===== config.mk =====
export PLATFORM = ihp-sg13g2
export DESIGN_NAME = mhd_err_monitor
export DESIGN_NICKNAME = d
export VERILOG_FILES = /design/src/rtl/mhd_pkg.sv /design/src/rtl/hd_popcount.sv /design/src/rtl/mhd_err_monitor.sv
export SDC_FILE = /design/constraint.sdc
export NUM_CORES = 1
export LEC_CHECK = 0
export ABC_AREA = 1
export BUFFER_PORTS_ARGS = -buffer_cell sg13g2_buf_2
export CORE_AREA = 24 24 165 223
export CTS_CLUSTER_DIAMETER = 200
export DETAILED_ROUTE_END_ITERATION = 6
export DIE_AREA = 0 0 189 247
export MAX_ROUTING_LAYER = Metal4
export PLACE_DENSITY = 0.69
export SLEW_MARGIN = 20
export SYNTH_ARGS = -nofsm -noshare
export SYNTH_HDL_FRONTEND = slang
export SYNTH_SLANG_ARGS = --single-unit

===== constraint.sdc =====
create_clock -name clk -period 2.4 [get_ports clk]
set_input_delay 0.12 -clock clk [delete_from_list [all_inputs] [get_ports clk]]
set_output_delay 0.12 -clock clk [all_outputs]
set_load 0.1 [all_outputs]

===== src/rtl/mhd_pkg.sv =====
// Shared types for the Hamming-distance error monitor: FSM state encoding and
// the width helper used to size Hamming-distance values.
package mhd_pkg;

  typedef enum logic [1:0] {
    ST_IDLE  = 2'd0,
    ST_RUN   = 2'd1,
    ST_DRAIN = 2'd2,
    ST_DONE  = 2'd3
  } state_e;

  // Bits needed to hold a Hamming distance in 0..width.
  function automatic int hd_w(input int width);
    return $clog2(width + 1);
  endfunction

endpackage


===== src/rtl/hd_popcount.sv =====
// Combinational Hamming distance between two words: popcount(a XOR b).
module hd_popcount
  import mhd_pkg::*;
#(
  parameter int WIDTH = 16
) (
  input  logic [WIDTH-1:0]       a_i,
  input  logic [WIDTH-1:0]       b_i,
  output logic [hd_w(WIDTH)-1:0] hd_o
);

  localparam int HD_W = hd_w(WIDTH);

  logic [WIDTH-1:0] diff;

  // Count the differing bit positions.
  always_comb begin
    diff = a_i ^ b_i;
    hd_o = {HD_W{1'b0}};
    for (int i = 0; i < WIDTH; i++) begin
      hd_o = hd_o + HD_W'(diff[i]);
    end
  end

endmodule


===== src/rtl/mhd_err_monitor.sv =====
// Monitors a stream of exact/approximate word pairs, counting samples whose
// Hamming distance exceeds MHD through a two-stage pipeline under a run FSM.
module mhd_err_monitor
  import mhd_pkg::*;
#(
  parameter int WIDTH = 16,
  parameter int MHD   = 8,
  parameter int CNT_W = 16
) (
  input  logic                   clk,
  input  logic                   rst,
  input  logic                   start,
  input  logic                   abort,
  input  logic [CNT_W-1:0]       num_samples,
  input  logic                   in_valid,
  output logic                   in_ready,
  input  logic [WIDTH-1:0]       a,
  input  logic [WIDTH-1:0]       b,
  output logic                   busy,
  output logic                   done,
  output logic [CNT_W-1:0]       err_cnt,
  output logic [hd_w(WIDTH)-1:0] max_hd,
  output logic [CNT_W-1:0]       first_viol_idx,
  output logic                   viol_seen
);

  localparam int HD_W = hd_w(WIDTH);
  localparam logic [HD_W-1:0] MHD_L = HD_W'(MHD);

  state_e           state_q;
  logic [CNT_W-1:0] n_q;
  logic [CNT_W-1:0] acc_q;
  logic             ready_q;
  logic             busy_q;
  logic             done_q;
  logic [CNT_W-1:0] err_q;
  logic [HD_W-1:0]  max_q;
  logic [CNT_W-1:0] first_q;
  logic             seen_q;

  logic             s1_valid_q;
  logic [HD_W-1:0]  s1_hd_q;
  logic [CNT_W-1:0] s1_idx_q;
  logic             s2_valid_q;
  logic             s2_viol_q;
  logic [HD_W-1:0]  s2_hd_q;
  logic [CNT_W-1:0] s2_idx_q;

  logic [HD_W-1:0]  hd_d;
  logic             abort_d;
  logic             accept_d;
  logic             last_d;

  hd_popcount #(.WIDTH(WIDTH)) u_hd_popcount (
    .a_i  (a),
    .b_i  (b),
    .hd_o (hd_d)
  );

  // An abort outranks acceptance, so a beat offered alongside it is dropped.
  always_comb begin
    abort_d  = abort && ((state_q == ST_RUN) || (state_q == ST_DRAIN));
    accept_d = in_valid && ready_q && !abort_d;
    last_d   = (acc_q == (n_q - CNT_W'(1)));
  end

  // Stage 1 captures HD and index; stage 2 holds the threshold compare.
  always_ff @(posedge clk or posedge rst) begin
    if (rst) begin
      s1_valid_q <= 1'b0;
      s1_hd_q    <= {HD_W{1'b0}};
      s1_idx_q   <= {CNT_W{1'b0}};
      s2_valid_q <= 1'b0;
      s2_viol_q  <= 1'b0;
      s2_hd_q    <= {HD_W{1'b0}};
      s2_idx_q   <= {CNT_W{1'b0}};
    end else begin
      s1_valid_q <= accept_d;
      if (accept_d) begin
        s1_hd_q  <= hd_d;
        s1_idx_q <= acc_q;
      end
      s2_valid_q <= s1_valid_q && !abort_d;
      s2_viol_q  <= (s1_hd_q > MHD_L);
      s2_hd_q    <= s1_hd_q;
      s2_idx_q   <= s1_idx_q;
    end
  end

  // Run FSM, accept counter and result registers.
  always_ff @(posedge clk or posedge rst) begin
    if (rst) begin
      state_q <= ST_IDLE;
      n_q     <= {CNT_W{1'b0}};
      acc_q   <= {CNT_W{1'b0}};
      ready_q <= 1'b0;
      busy_q  <= 1'b0;
      done_q  <= 1'b0;
      err_q   <= {CNT_W{1'b0}};
      max_q   <= {HD_W{1'b0}};
      first_q <= {CNT_W{1'b0}};
      seen_q  <= 1'b0;
    end else begin
      done_q <= 1'b0;
      if (s2_valid_q && !abort_d) begin
        if (s2_viol_q) begin
          if (err_q != {CNT_W{1'b1}}) begin
            err_q <= err_q + CNT_W'(1);
          end
          if (!seen_q) begin
            seen_q  <= 1'b1;
            first_q <= s2_idx_q;
          end
        end
        if (s2_hd_q > max_q) begin
          max_q <= s2_hd_q;
        end
      end
      case (state_q)
        ST_IDLE: begin
          if (start) begin
            n_q     <= num_samples;
            acc_q   <= {CNT_W{1'b0}};
            err_q   <= {CNT_W{1'b0}};
            max_q   <= {HD_W{1'b0}};
            first_q <= {CNT_W{1'b0}};
            seen_q  <= 1'b0;
            if (num_samples == {CNT_W{1'b0}}) begin
              state_q <= ST_DONE;
              done_q  <= 1'b1;
            end else begin
              state_q <= ST_RUN;
              ready_q <= 1'b1;
              busy_q  <= 1'b1;
            end
          end
        end
        ST_RUN: begin
          if (abort_d) begin
            state_q <= ST_IDLE;
            ready_q <= 1'b0;
            busy_q  <= 1'b0;
          end else if (accept_d) begin
            acc_q <= acc_q + CNT_W'(1);
            if (last_d) begin
              state_q <= ST_DRAIN;
              ready_q <= 1'b0;
            end
          end
        end
        ST_DRAIN: begin
          if (abort_d) begin
            state_q <= ST_IDLE;
            busy_q  <= 1'b0;
          end else if (!s1_valid_q && !s2_valid_q) begin
            state_q <= ST_DONE;
            busy_q  <= 1'b0;
            done_q  <= 1'b1;
          end
        end
        ST_DONE: begin
          state_q <= ST_IDLE;
        end
        default: begin
          state_q <= ST_IDLE;
          ready_q <= 1'b0;
          busy_q  <= 1'b0;
        end
      endcase
    end
  end

  assign in_ready       = ready_q;
  assign busy           = busy_q;
  assign done           = done_q;
  assign err_cnt        = err_q;
  assign max_hd         = max_q;
  assign first_viol_idx = first_q;
  assign viol_seen      = seen_q;

endmodule


==> flow_metrics.tcl, run 1 <==
set metrics [dict create \
    core_sq_mm 0.0271 \
    dr.pass1.iters 4 \
    p_per_area_mw_per_mm2 600 \
    ys_ff_latch 120 \
    drive_gt1_share_pct 20.7 \
    rows 51 \
    drt_drc_violations_left 0 \
    setup_viol 0 \
    wl_per_cell_um 21.7 \
    syn_inst 663 \
    violations "fanout limit" \
    grt_pass1_wl_um 29900 \
    yosys-top-cells-area "dfrbpq_1 (54%), xnor2_1 (6.8%), a21oi_1 (5.4%)" \
    final_area_sq_mm 0.0137 \
    outcome "complete, but fails checks" \
    antenna_found_initial 0 \
    overflow 0 \
    period_needed_ps 2090 \
    min_period_over_period_pct 87.3 \
    antenna_cells 0 \
    gp_congestion 0.669 \
    path_cells "nor3_2 > nand2b_2 > nor2_2 > nand2b_2 > nor2_2 > nand3_1 > nor2_2 > nand2_2 > nor2_2 > nand2b_2 > nor2_2 > nand2b_1 > and2_1 > nor4_2 > nand2b_1 > o21ai_1 > nand3_1 > a21o_1" \
    grt_pass1_vias 4788 \
    wl_metal2_um 10100 \
    p_leak_nw 928 \
    worstSetupEndpointType "register" \
    dieWidth_um 189 \
    synth_cell_types 32 \
    io_buffers 93 \
    irDropWorstVdd_uv 4360 \
    grt_usage_pct 7.62 \
    maxCapViolCount 0 \
    die-area_sq_mm 0.0467 \
    routed_wl_um 18600 \
    drv_slew 0 \
    critical_path_class "register to register" \
    clock_latency_ps 370 \
    cts_buffers 49 \
    pin_count 94 \
    wl_metal3_um 8270 \
    seq_area_frac_synth_pct 54.2 \
    die_h_um 247 \
    synthFlopType "dfrbpq_1" \
    syn_nets 716 \
    grt_max_degree 17 \
    via_per_inst 5.40 \
    cp_slowest_cell "dfrbpq_1" \
    drv_fanout 1 \
    place_area_sq_mm 0.0119 \
    clock_sinks 120 \
    worst_path_most_repeated_cell "nor2_2" \
    hpwl_um 13900 \
    antenna_left 0 \
    cts_max_level 5 \
    cts_tree "done" \
    fin_skew_ps 7.88 \
    post_cts_resized 0 \
    vias 4622 \
    area_growth_pct 26.4 \
    wl_metal4_um 258 \
    crit_path_start_kind "register" \
    detail_route.iter0.violations 210 \
    nNetsFinal 903 \
    synth_area_sq_mm 0.0109 \
    fmax_mhz 477 \
    fin_tns_setup_ps 0 \
    syn_area_per_cell_sq_um 16.4 \
    synth_top_area_share_pct 54.2 \
    hold_class "primary input to register" \
    clk_root_buffer_cell "buf_8" \
    hold_violations 0 \
    num_tap_cells 0 \
    slew_headroom_pct 87.7 \
    fillers 1551 \
    critPathMaxStageDelay_ps 220 \
    critPathRequiredTime_ps 2650 \
    yosysWarnings 1 \
    clkTransAtPathRegs_ps 20 \
    crit_fanout 5 \
    whs_path_depth 4 \
    yosys.area.top_type "dfrbpq_1" \
    worst_r2r_path_depth 18 \
    grt_setup_unrepaired "no" \
    arrival_ps 2340 \
    cts_max_path_buffers 3 \
    start_util_pct 40.0 \
    worstMarginPinSlew_ps 307 \
]
placed cells by master, fill, tap and decap left out:
cell type / count
nor4_2: 1
buf_1: 41
nand3b_1: 2
xnor2_1: 51
or2_1: 1
nand3_1: 20
mux2_1: 10
a22oi_1: 5
a21o_1: 3
inv_1: 109
nor2_1: 40
nor3_1: 17
a21oi_2: 3
buf_2: 94
dfrbpq_1: 120
nor2b_2: 3
xor2_1: 16
nor4_1: 8
nand4_1: 6
nand2_2: 12
nand2b_1: 7
inv_2: 4
nor2b_1: 10
nor2_2: 6
nor3_2: 2
a221oi_1: 2
dlygate4sd3_1: 18
o21ai_1: 61
nand2_1: 63
and3_1: 2
buf_16: 16
and2_1: 3
a21oi_1: 64
buf_8: 33
nand2b_2: 3
synth_stat cells (3+ instances only):
library cell / number
nand4_1: 6
xnor2_1: 51
inv_1: 101
nand2_2: 12
and2_1: 3
a22oi_1: 5
nand2_1: 63
nor2b_2: 3
xor2_1: 16
nand2b_1: 7
nor3_1: 17
a21o_1: 3
dfrbpq_1: 120
nor2_2: 6
o21ai_1: 61
inv_2: 4
a21oi_2: 3
buf_1: 16
a21oi_1: 64
nor2_1: 40
mux2_1: 10
nand3_1: 20
nor4_1: 8
nand2b_2: 3
nor2b_1: 10
worst paths after layout:
path                             start            to  slack, ps
max in group asynchronous          rst      acc_q[0]       1590
setup reg to reg                n_q[0]      in_ready        310
hold reg to reg            s1_idx_q[0]   s2_idx_q[0]        200
hold / removal                    b[3]    s1_hd_q[0]         90
setup / recovery                n_q[0]      in_ready        310
min in group asynchronous          rst  s1_idx_q[11]        130
worst max-delay path, delay by kind of cell, from the launching register on:
kind	cells	cell delay, ps
compound gates	2	260
flops	1	220
simple gates	16	1490
stage by stage:
stage / instances / hold WS [ps] / util [%] / power, mW / setup WS, ps
2_1_floorplan: 663 / 193 / - / 5.09 / 16.7
3_3_place_gp: 781 / 194 / 43.8 / 5.46 / 402
3_5_place_dp: 781 / 196 / 43.8 / 5.48 / 304
4_1_cts: 856 / 73.3 / 50.6 / 8.28 / 292
5_1_grt: 856 / 96.9 / 50.6 / 8.60 / 22.9
6_report: 856 / 86.6 / 50.6 / 8.22 / 306
per-layer routing:
metal	part of all wire, %	track usage (%)	vias to the layer above
Metal5	0	-	-
Metal4	1.4	0	0
Metal3	44	8.68	46
Metal2	54	13.9	1950
Metal1	-	-	2626
power by group:
group	internal, mW	total (mW)	switching (mW)
Clock	1.98	2.75	0.772
Combinational	0.695	1.93	1.24
Sequential	3.34	3.54	0.195
Total	6.02	8.22	2.20
what timing repair did:
| item | in CTS | in global routing |
|---|---|---|
| hold endpoints to repair | 18 | 0 |
| setup buffers | 0 | 0 |
| hold buffers | 18 | 0 |
cells by family after synthesis:
group                     synth area share (%)
and+or+nand+nor                           16.7
buffers and inverters                     6.54
AOI/OAI and AO/OA                         12.0
xor gates and xnor gates                  8.96
DFF                                       54.2
muxes                                     1.67
flip-flops by register name (all words and copies together), names as in the netlist, 2 cells and up:
register,count
acc_q,16
state_q,2
s2_hd_q,5
s2_idx_q,16
max_hd,5
s1_idx_q,16
first_viol_idx,16
n_q,16
s1_hd_q,5
err_cnt,16
cell type report:
class                      instances  area [sq um]  share of cell area, %
multi-input combinational        421          4260                   31.1
timing repair buffer             153          1440                   10.5
clock inverter                     8          43.5                  0.318
sequential                       120          5880                   42.9
inverter                         105           579                   4.22
clock buffer                      49          1500                   11.0
(Power assumes the default switching activity.)
==> run 2, diff against run 1 <==
--- a/config.mk
+++ b/config.mk
@@ -12,7 +12,7 @@
 export DETAILED_ROUTE_END_ITERATION = 6
 export DIE_AREA = 0 0 189 247
 export MAX_ROUTING_LAYER = Metal4
-export PLACE_DENSITY = 0.69
+export PLACE_DENSITY = 0.67
 export SLEW_MARGIN = 20
 export SYNTH_ARGS = -nofsm -noshare
 export SYNTH_HDL_FRONTEND = slang
==> constraint.sdc (replaced) <==
create_clock -name clk -period 2.05 [get_ports clk]
set_input_delay 0.1025 -clock clk [delete_from_list [all_inputs] [get_ports clk]]
set_output_delay 0.1025 -clock clk [all_outputs]
set_load 0.1 [all_outputs]
==> flow_metrics.tcl, run 2 (same netlist as run 1, synthesis figures left out) <==
set metrics [dict create \
    grt_pass1_wl_um 30500 \
    wl_metal2_um 10600 \
    drv_fanout 1 \
    fillers 1584 \
    wl_metal4_um 187 \
    drv_slew 0 \
    gp_congestion 0.645 \
    rr_startpoint "n_q[2]" \
    rows 51 \
    wl_metal3_um 8160 \
    nNetsFinal 919 \
    fin_skew_ps 3.98 \
    antenna_cells 0 \
    mostFrequentLayoutCells "dfrbpq_1 (119), inv_1 (108), buf_2 (97)" \
    critPathRequiredTime_ps 2290 \
    hold_violations 0 \
    critical_path_class "register to register" \
    slew_headroom_pct 88.0 \
    multi_input_area_sq_mm 0.00427 \
    hold_class "primary input to register" \
    core_sq_mm 0.0271 \
    detail_route.iter0.violations 191 \
    pin_count 94 \
    worstSetupEndpointType "register" \
    dr.pass1.iters 4 \
    drive_gt1_share_pct 21.0 \
    clkTransAtPathRegs_ps 20 \
    vias 4648 \
    min_period_over_period_pct 97.6 \
    drt_drc_violations_left 0 \
    area_growth_pct 27.7 \
    wl_per_cell_um 21.7 \
    p_leak_nw 913 \
    worstMarginPinSlew_ps 301 \
    overflow 0 \
    hold-worst-slack_ps 71.6 \
    fmax_mhz 500 \
    outcome "complete, but fails checks" \
    clk_root_buffer_cell "buf_8" \
    grt_usage_pct 7.67 \
    clock_latency_ps 360 \
    die-area_sq_mm 0.0467 \
    violations "fanout limit" \
    crit_path_start_kind "register" \
    finalNonFillerCells 872 \
    arrival_ps 2240 \
    grt_pass1_vias 4872 \
    start_util_pct 40.0 \
    regArea_sq_mm 0.00588 \
    cts_tree "done" \
    hpwl_um 14300 \
    final_common_cell "dfrbpq_1" \
    worstHoldStart "b[3]" \
    via_per_inst 5.33 \
    design_power_total_mw 9.66 \
    cts_max_path_buffers 3 \
    setup_viol 0 \
    routed_wl_um 18900 \
    irDropWorstVdd_uv 10900 \
    startpoint "n_q[2]" \
    cts_max_level 5 \
    p_per_area_mw_per_mm2 697 \
    dieWidth_um 189 \
    crit_fanout 3 \
    num_tap_cells 0 \
    cts_buffers 49 \
    io_buffers 93 \
    antenna_left 0 \
    clock_sinks 120 \
    grt_setup_unrepaired "yes" \
    die_h_um 247 \
    dp_cells 789 \
    maxCapViolCount 0 \
    grt_max_degree 17 \
    antenna_found_initial 0 \
    period_needed_ps 2000 \
]
==> run 2: through the flow <==
step | setup slack [ps] | TNS, ps | utilization [%] | area, sq um
finish | 48.6 | 0 | 51.1 | 13900
CTS | 60.9 | 0 | 50.9 | 13800
floorplan | 174 | 0 | - | 10900
global route | -60.7 | -84.2 | 51.1 | 13900
detailed placement | 41.1 | 0 | 44.0 | 11900
global placement | 89.4 | 0 | 44.0 | 11900
==> run 2: where the power goes <==
| group | internal, mW | switching [mW] |
|---|---|---|
| combinational | 0.838 | 1.47 |
| sequential | 3.92 | 0.218 |
| clock | 2.32 | 0.892 |
==> run 2: what timing repair did <==
item | 4_1_cts | 5_1_grt
endpoints found under the hold margin | 19 | 0
setup endpoints to repair | 0 | 2
gates resized for setup | 0 | 2
hold buffers | 19 | 0
setup buffers | 0 | 7
==> run 2: worst max-delay path, cell delays in order (launching register included) <==
cell      delay (ps)
dfrbpq_2         190
nor3_2           130
nand2b_2          80
nor2_2            80
nand2b_2          70
nor2_2            80
nand3_1          110
buf_1            110
nor2b_1           80
xnor2_1          110
nor3_2           130
nand4_1          150
nor4_2           110
nand2b_1          80
o21ai_1          150
nand3_1          120
a21o_1           120
==> run 2: path summary, 6_finish.rpt <==
check,to,cells after the start,slack (ps)
setup reg to reg,in_ready,16,50
max in group asynchronous,err_cnt[7],6,1020
hold reg to reg,s2_idx_q[7],0,200
setup / recovery,in_ready,16,50
hold / removal,s1_hd_q[0],4,70
min in group asynchronous,acc_q[6],3,390
==> run 2: per-layer routing <==
metal,part of all wire [%],GRT usage [%],up-vias
Metal1,-,-,2663
Metal2,56,14.2,1945
Metal3,43,8.51,40
Metal4,0.99,0,0
Metal5,0,-,-
==> run 2: layout make-up <==
cell class	count	share of cell area, %
flip-flops and latches	120	42.4
clock buffers	49	10.9
clock inverters	8	0.314
repair buffers	169	11.4
inverters	105	4.19
multi-input cells	421	30.8
==> run 3, diff against run 2 <==
--- a/config.mk
+++ b/config.mk
@@ -5,14 +5,14 @@
 export SDC_FILE = /design/constraint.sdc
 export NUM_CORES = 1
 export LEC_CHECK = 0
-export ABC_AREA = 1
 export BUFFER_PORTS_ARGS = -buffer_cell sg13g2_buf_2
-export CORE_AREA = 24 24 165 223
+export CORE_AREA = 24 24 167 227
 export CTS_CLUSTER_DIAMETER = 200
 export DETAILED_ROUTE_END_ITERATION = 6
-export DIE_AREA = 0 0 189 247
+export DIE_AREA = 0 0 191 251
 export MAX_ROUTING_LAYER = Metal4
 export PLACE_DENSITY = 0.67
+export RECOVER_POWER = 25
 export SLEW_MARGIN = 20
 export SYNTH_ARGS = -nofsm -noshare
 export SYNTH_HDL_FRONTEND = slang
==> flow_metrics.tcl, run 3 <==
set metrics [dict create \
    outcome "complete, but fails checks" \
    violations "fanout limit" \
    hold_class "primary input to register" \
    setup_viol 0 \
    antenna_cells 0 \
    fmax_mhz 538 \
    path_cells "nor2b_1 > o21ai_1 > and3_2 > and2_1 > nand4_1 > nor2_1 > and2_1 > nand2_1 > o21ai_1 > nand2b_1 > a21oi_1" \
    r2r_slack_ps 190 \
    seq_area_frac_synth_pct 52.1 \
    rr_startpoint "state_q[1]" \
    yosysWarnings 1 \
    period_needed_ps 1860 \
    clock_latency_ps 360 \
    yosys-top-cells-area "dfrbpq_1 (52%), mux2_1 (7.2%), xnor2_1 (5.0%)" \
    p_int_mw 6.36 \
    cts_max_level 5 \
    slew_headroom_pct 86.2 \
    post-synth-top-count-cell "dfrbpq_1" \
    drive_gt1_share_pct 17.4 \
    worst_r2r_path_depth 11 \
    cp_slowest_cell "dfrbpq_1" \
    die_h_um 251 \
    grt_pass1_wl_um 31300 \
    antenna_left 0 \
    worstHoldStart "start" \
    comb_power_share_pct 15.6 \
    p_leak_nw 1000 \
    arrival_ps 2090 \
    fin_skew_ps 8.00 \
    detail_route.iter0.violations 235 \
    clock_sinks 120 \
    critPathMaxStageDelay_ps 240 \
    synthFlopType "dfrbpq_1" \
    syn_inst 648 \
    num_tap_cells 0 \
    wl_metal2_um 10900 \
    finalNonFillerCells 833 \
    hold_violations 0 \
    vias 4823 \
    synthTopCellsByCount "dfrbpq_1 (120), nand2_1 (70), nor2_1 (55), a21oi_1 (46), mux2_1 (45)" \
    antenna_found_initial 0 \
    hpwl_um 15000 \
    syn_area_per_cell_sq_um 17.4 \
    finalWorstSetupSlack_ps 190 \
    r2r_end "err_cnt[10]" \
    p_per_area_mw_per_mm2 571 \
    grt_setup_unrepaired "no" \
    whs_path_depth 4 \
    drv_slew 0 \
    grt_pass1_vias 4888 \
    worstMarginPinSlew_ps 345 \
    cts_buffers 49 \
    overflow 0 \
    drt_drc_violations_left 0 \
    clkPwrFrac_pct 39.6 \
    utilization_pct 49.4 \
    ys_ff_latch 120 \
    rows 53 \
    grt_usage_pct 7.78 \
    fin_tns_setup_ps 0 \
    drv_fanout 1 \
    wl_per_cell_um 23.3 \
    area_growth_pct 24.9 \
    grt_max_degree 17 \
    switching_share_pct 21.0 \
    wl_metal3_um 8120 \
    min_period_over_period_pct 90.7 \
    critPathTopFamily "simple AND/OR/NAND/NOR gates" \
    nNetsFinal 880 \
    seqPwrFrac_pct 44.8 \
    pin_count 94 \
    synth_top_area_share_pct 52.1 \
    crit_fanout 7 \
    worstSetupEndpointType "register" \
    final_area_sq_mm 0.0141 \
    clk_root_buffer_cell "buf_8" \
    multi_input_area_sq_mm 0.00505 \
    syn_nets 701 \
    dieWidth_um 191 \
    dr.pass1.iters 4 \
    fillers 1615 \
    start_util_pct 39.5 \
    irDropWorstVdd_uv 10800 \
    place_area_sq_mm 0.0123 \
    synth_area_sq_mm 0.0113 \
    critPathRequiredTime_ps 2280 \
    regArea_sq_mm 0.00588 \
    via_per_inst 5.79 \
    cts_max_path_buffers 3 \
    cts_tree "done" \
    min_to "state_q[0]" \
    maxCapViolCount 0 \
    crit_path_start_kind "register" \
    io_buffers 93 \
    core_sq_mm 0.0286 \
    top_layer_used "Metal4" \
    yosys.area.top_type "dfrbpq_1" \
    final_common_cell "dfrbpq_1" \
    power_switching_mw 1.69 \
    die-area_sq_mm 0.0479 \
    critical_path_class "register to register" \
    gp_congestion 0.655 \
    wl_metal4_um 357 \
    routed_wl_um 19400 \
    critPathBufInv 0 \
    clkTransAtPathRegs_ps 20 \
    dp_cells 759 \
    mostFrequentLayoutCells "dfrbpq_1 (120), buf_2 (93), nand2_1 (70)" \
    synth_cell_types 28 \
    dp_worst_setup_slack_ps -1.13 \
]
run 3: cell types whose count changed after synthesis, sizes merged, moves of 8 or more:
cell	delta
inv	-86
mux2	+35
and2	+13
or2	+8
nor2	+9
nand4	+11
xnor2	-12
xor2	+15
buf	+19
a21oi	-21
o21ai	-24
run 3: worst min-delay path, stage by stage:
cell and delay [ps]:
buf_2 60, nand2b_1 70, a21oi_1 70, a21o_1 80
run 3: power by group through the flow:
| stage | registers [mW] | logic (mW) | clock network (mW) |
|---|---|---|---|
| after floorplan | 3.77 | 0.830 | 0 |
| after global placement | 3.63 | 1.23 | 0 |
| after detailed placement | 3.63 | 1.24 | 0 |
| after CTS | 3.61 | 1.26 | 3.23 |
| after global routing | 3.63 | 1.38 | 3.35 |
| final | 3.61 | 1.25 | 3.19 |
run 3: how the worst max path moves through the flow:
stage                    start          end  slack (ps)  cells after the start
global placement          a[8]   s1_hd_q[3]          70                     12
finish              state_q[1]  err_cnt[10]         190                     11
global route            n_q[1]   state_q[0]           5                     12
CTS                     n_q[1]   state_q[0]          80                     12
detailed placement       a[10]   s1_hd_q[3]          -1                     12
floorplan                 a[2]   s1_hd_q[3]         100                     12
run 3: area by class of cell:
cell class	count	area share (%)
repair buffers	164	10.7
multi-input cells	473	35.8
clock inverters	8	0.309
inverters	19	0.734
flip-flops and latches	120	41.7
clock buffers	49	10.7
run 3: per-stage QoR:
step	total power, mW	hold WS, ps
after CTS	8.10	45.5
after floorplan	4.60	193
after detailed placement	4.87	200
after global routing	8.37	61.0
after global placement	4.86	200
final	8.05	60.1
run 3: cell families (layout without fill, tap and decap cells):
group | Yosys count | in the layout | synth area share [%]
simple gates | 256 | 256 | 19.5
flops | 120 | 120 | 52.1
compound gates | 102 | 102 | 8.88
xor+xnor | 70 | 70 | 9.00
buf+inv | 55 | 240 | 3.31
mux | 45 | 45 | 7.24
run 3: what timing repair did:
action	4_1_cts	5_1_grt
endpoints found under the hold margin	17	0
setup buffers	0	0
hold buffers	17	0
resized for setup	0	3
setup endpoints to repair	0	4
run 3: per-layer routing:
| layer | up-vias | track usage, % |
|---|---|---|
| Metal1 | 2680 | - |
| Metal2 | 2079 | 14.8 |
| Metal3 | 64 | 8.37 |
| Metal4 | 0 | 0 |
| Metal5 | - | - |
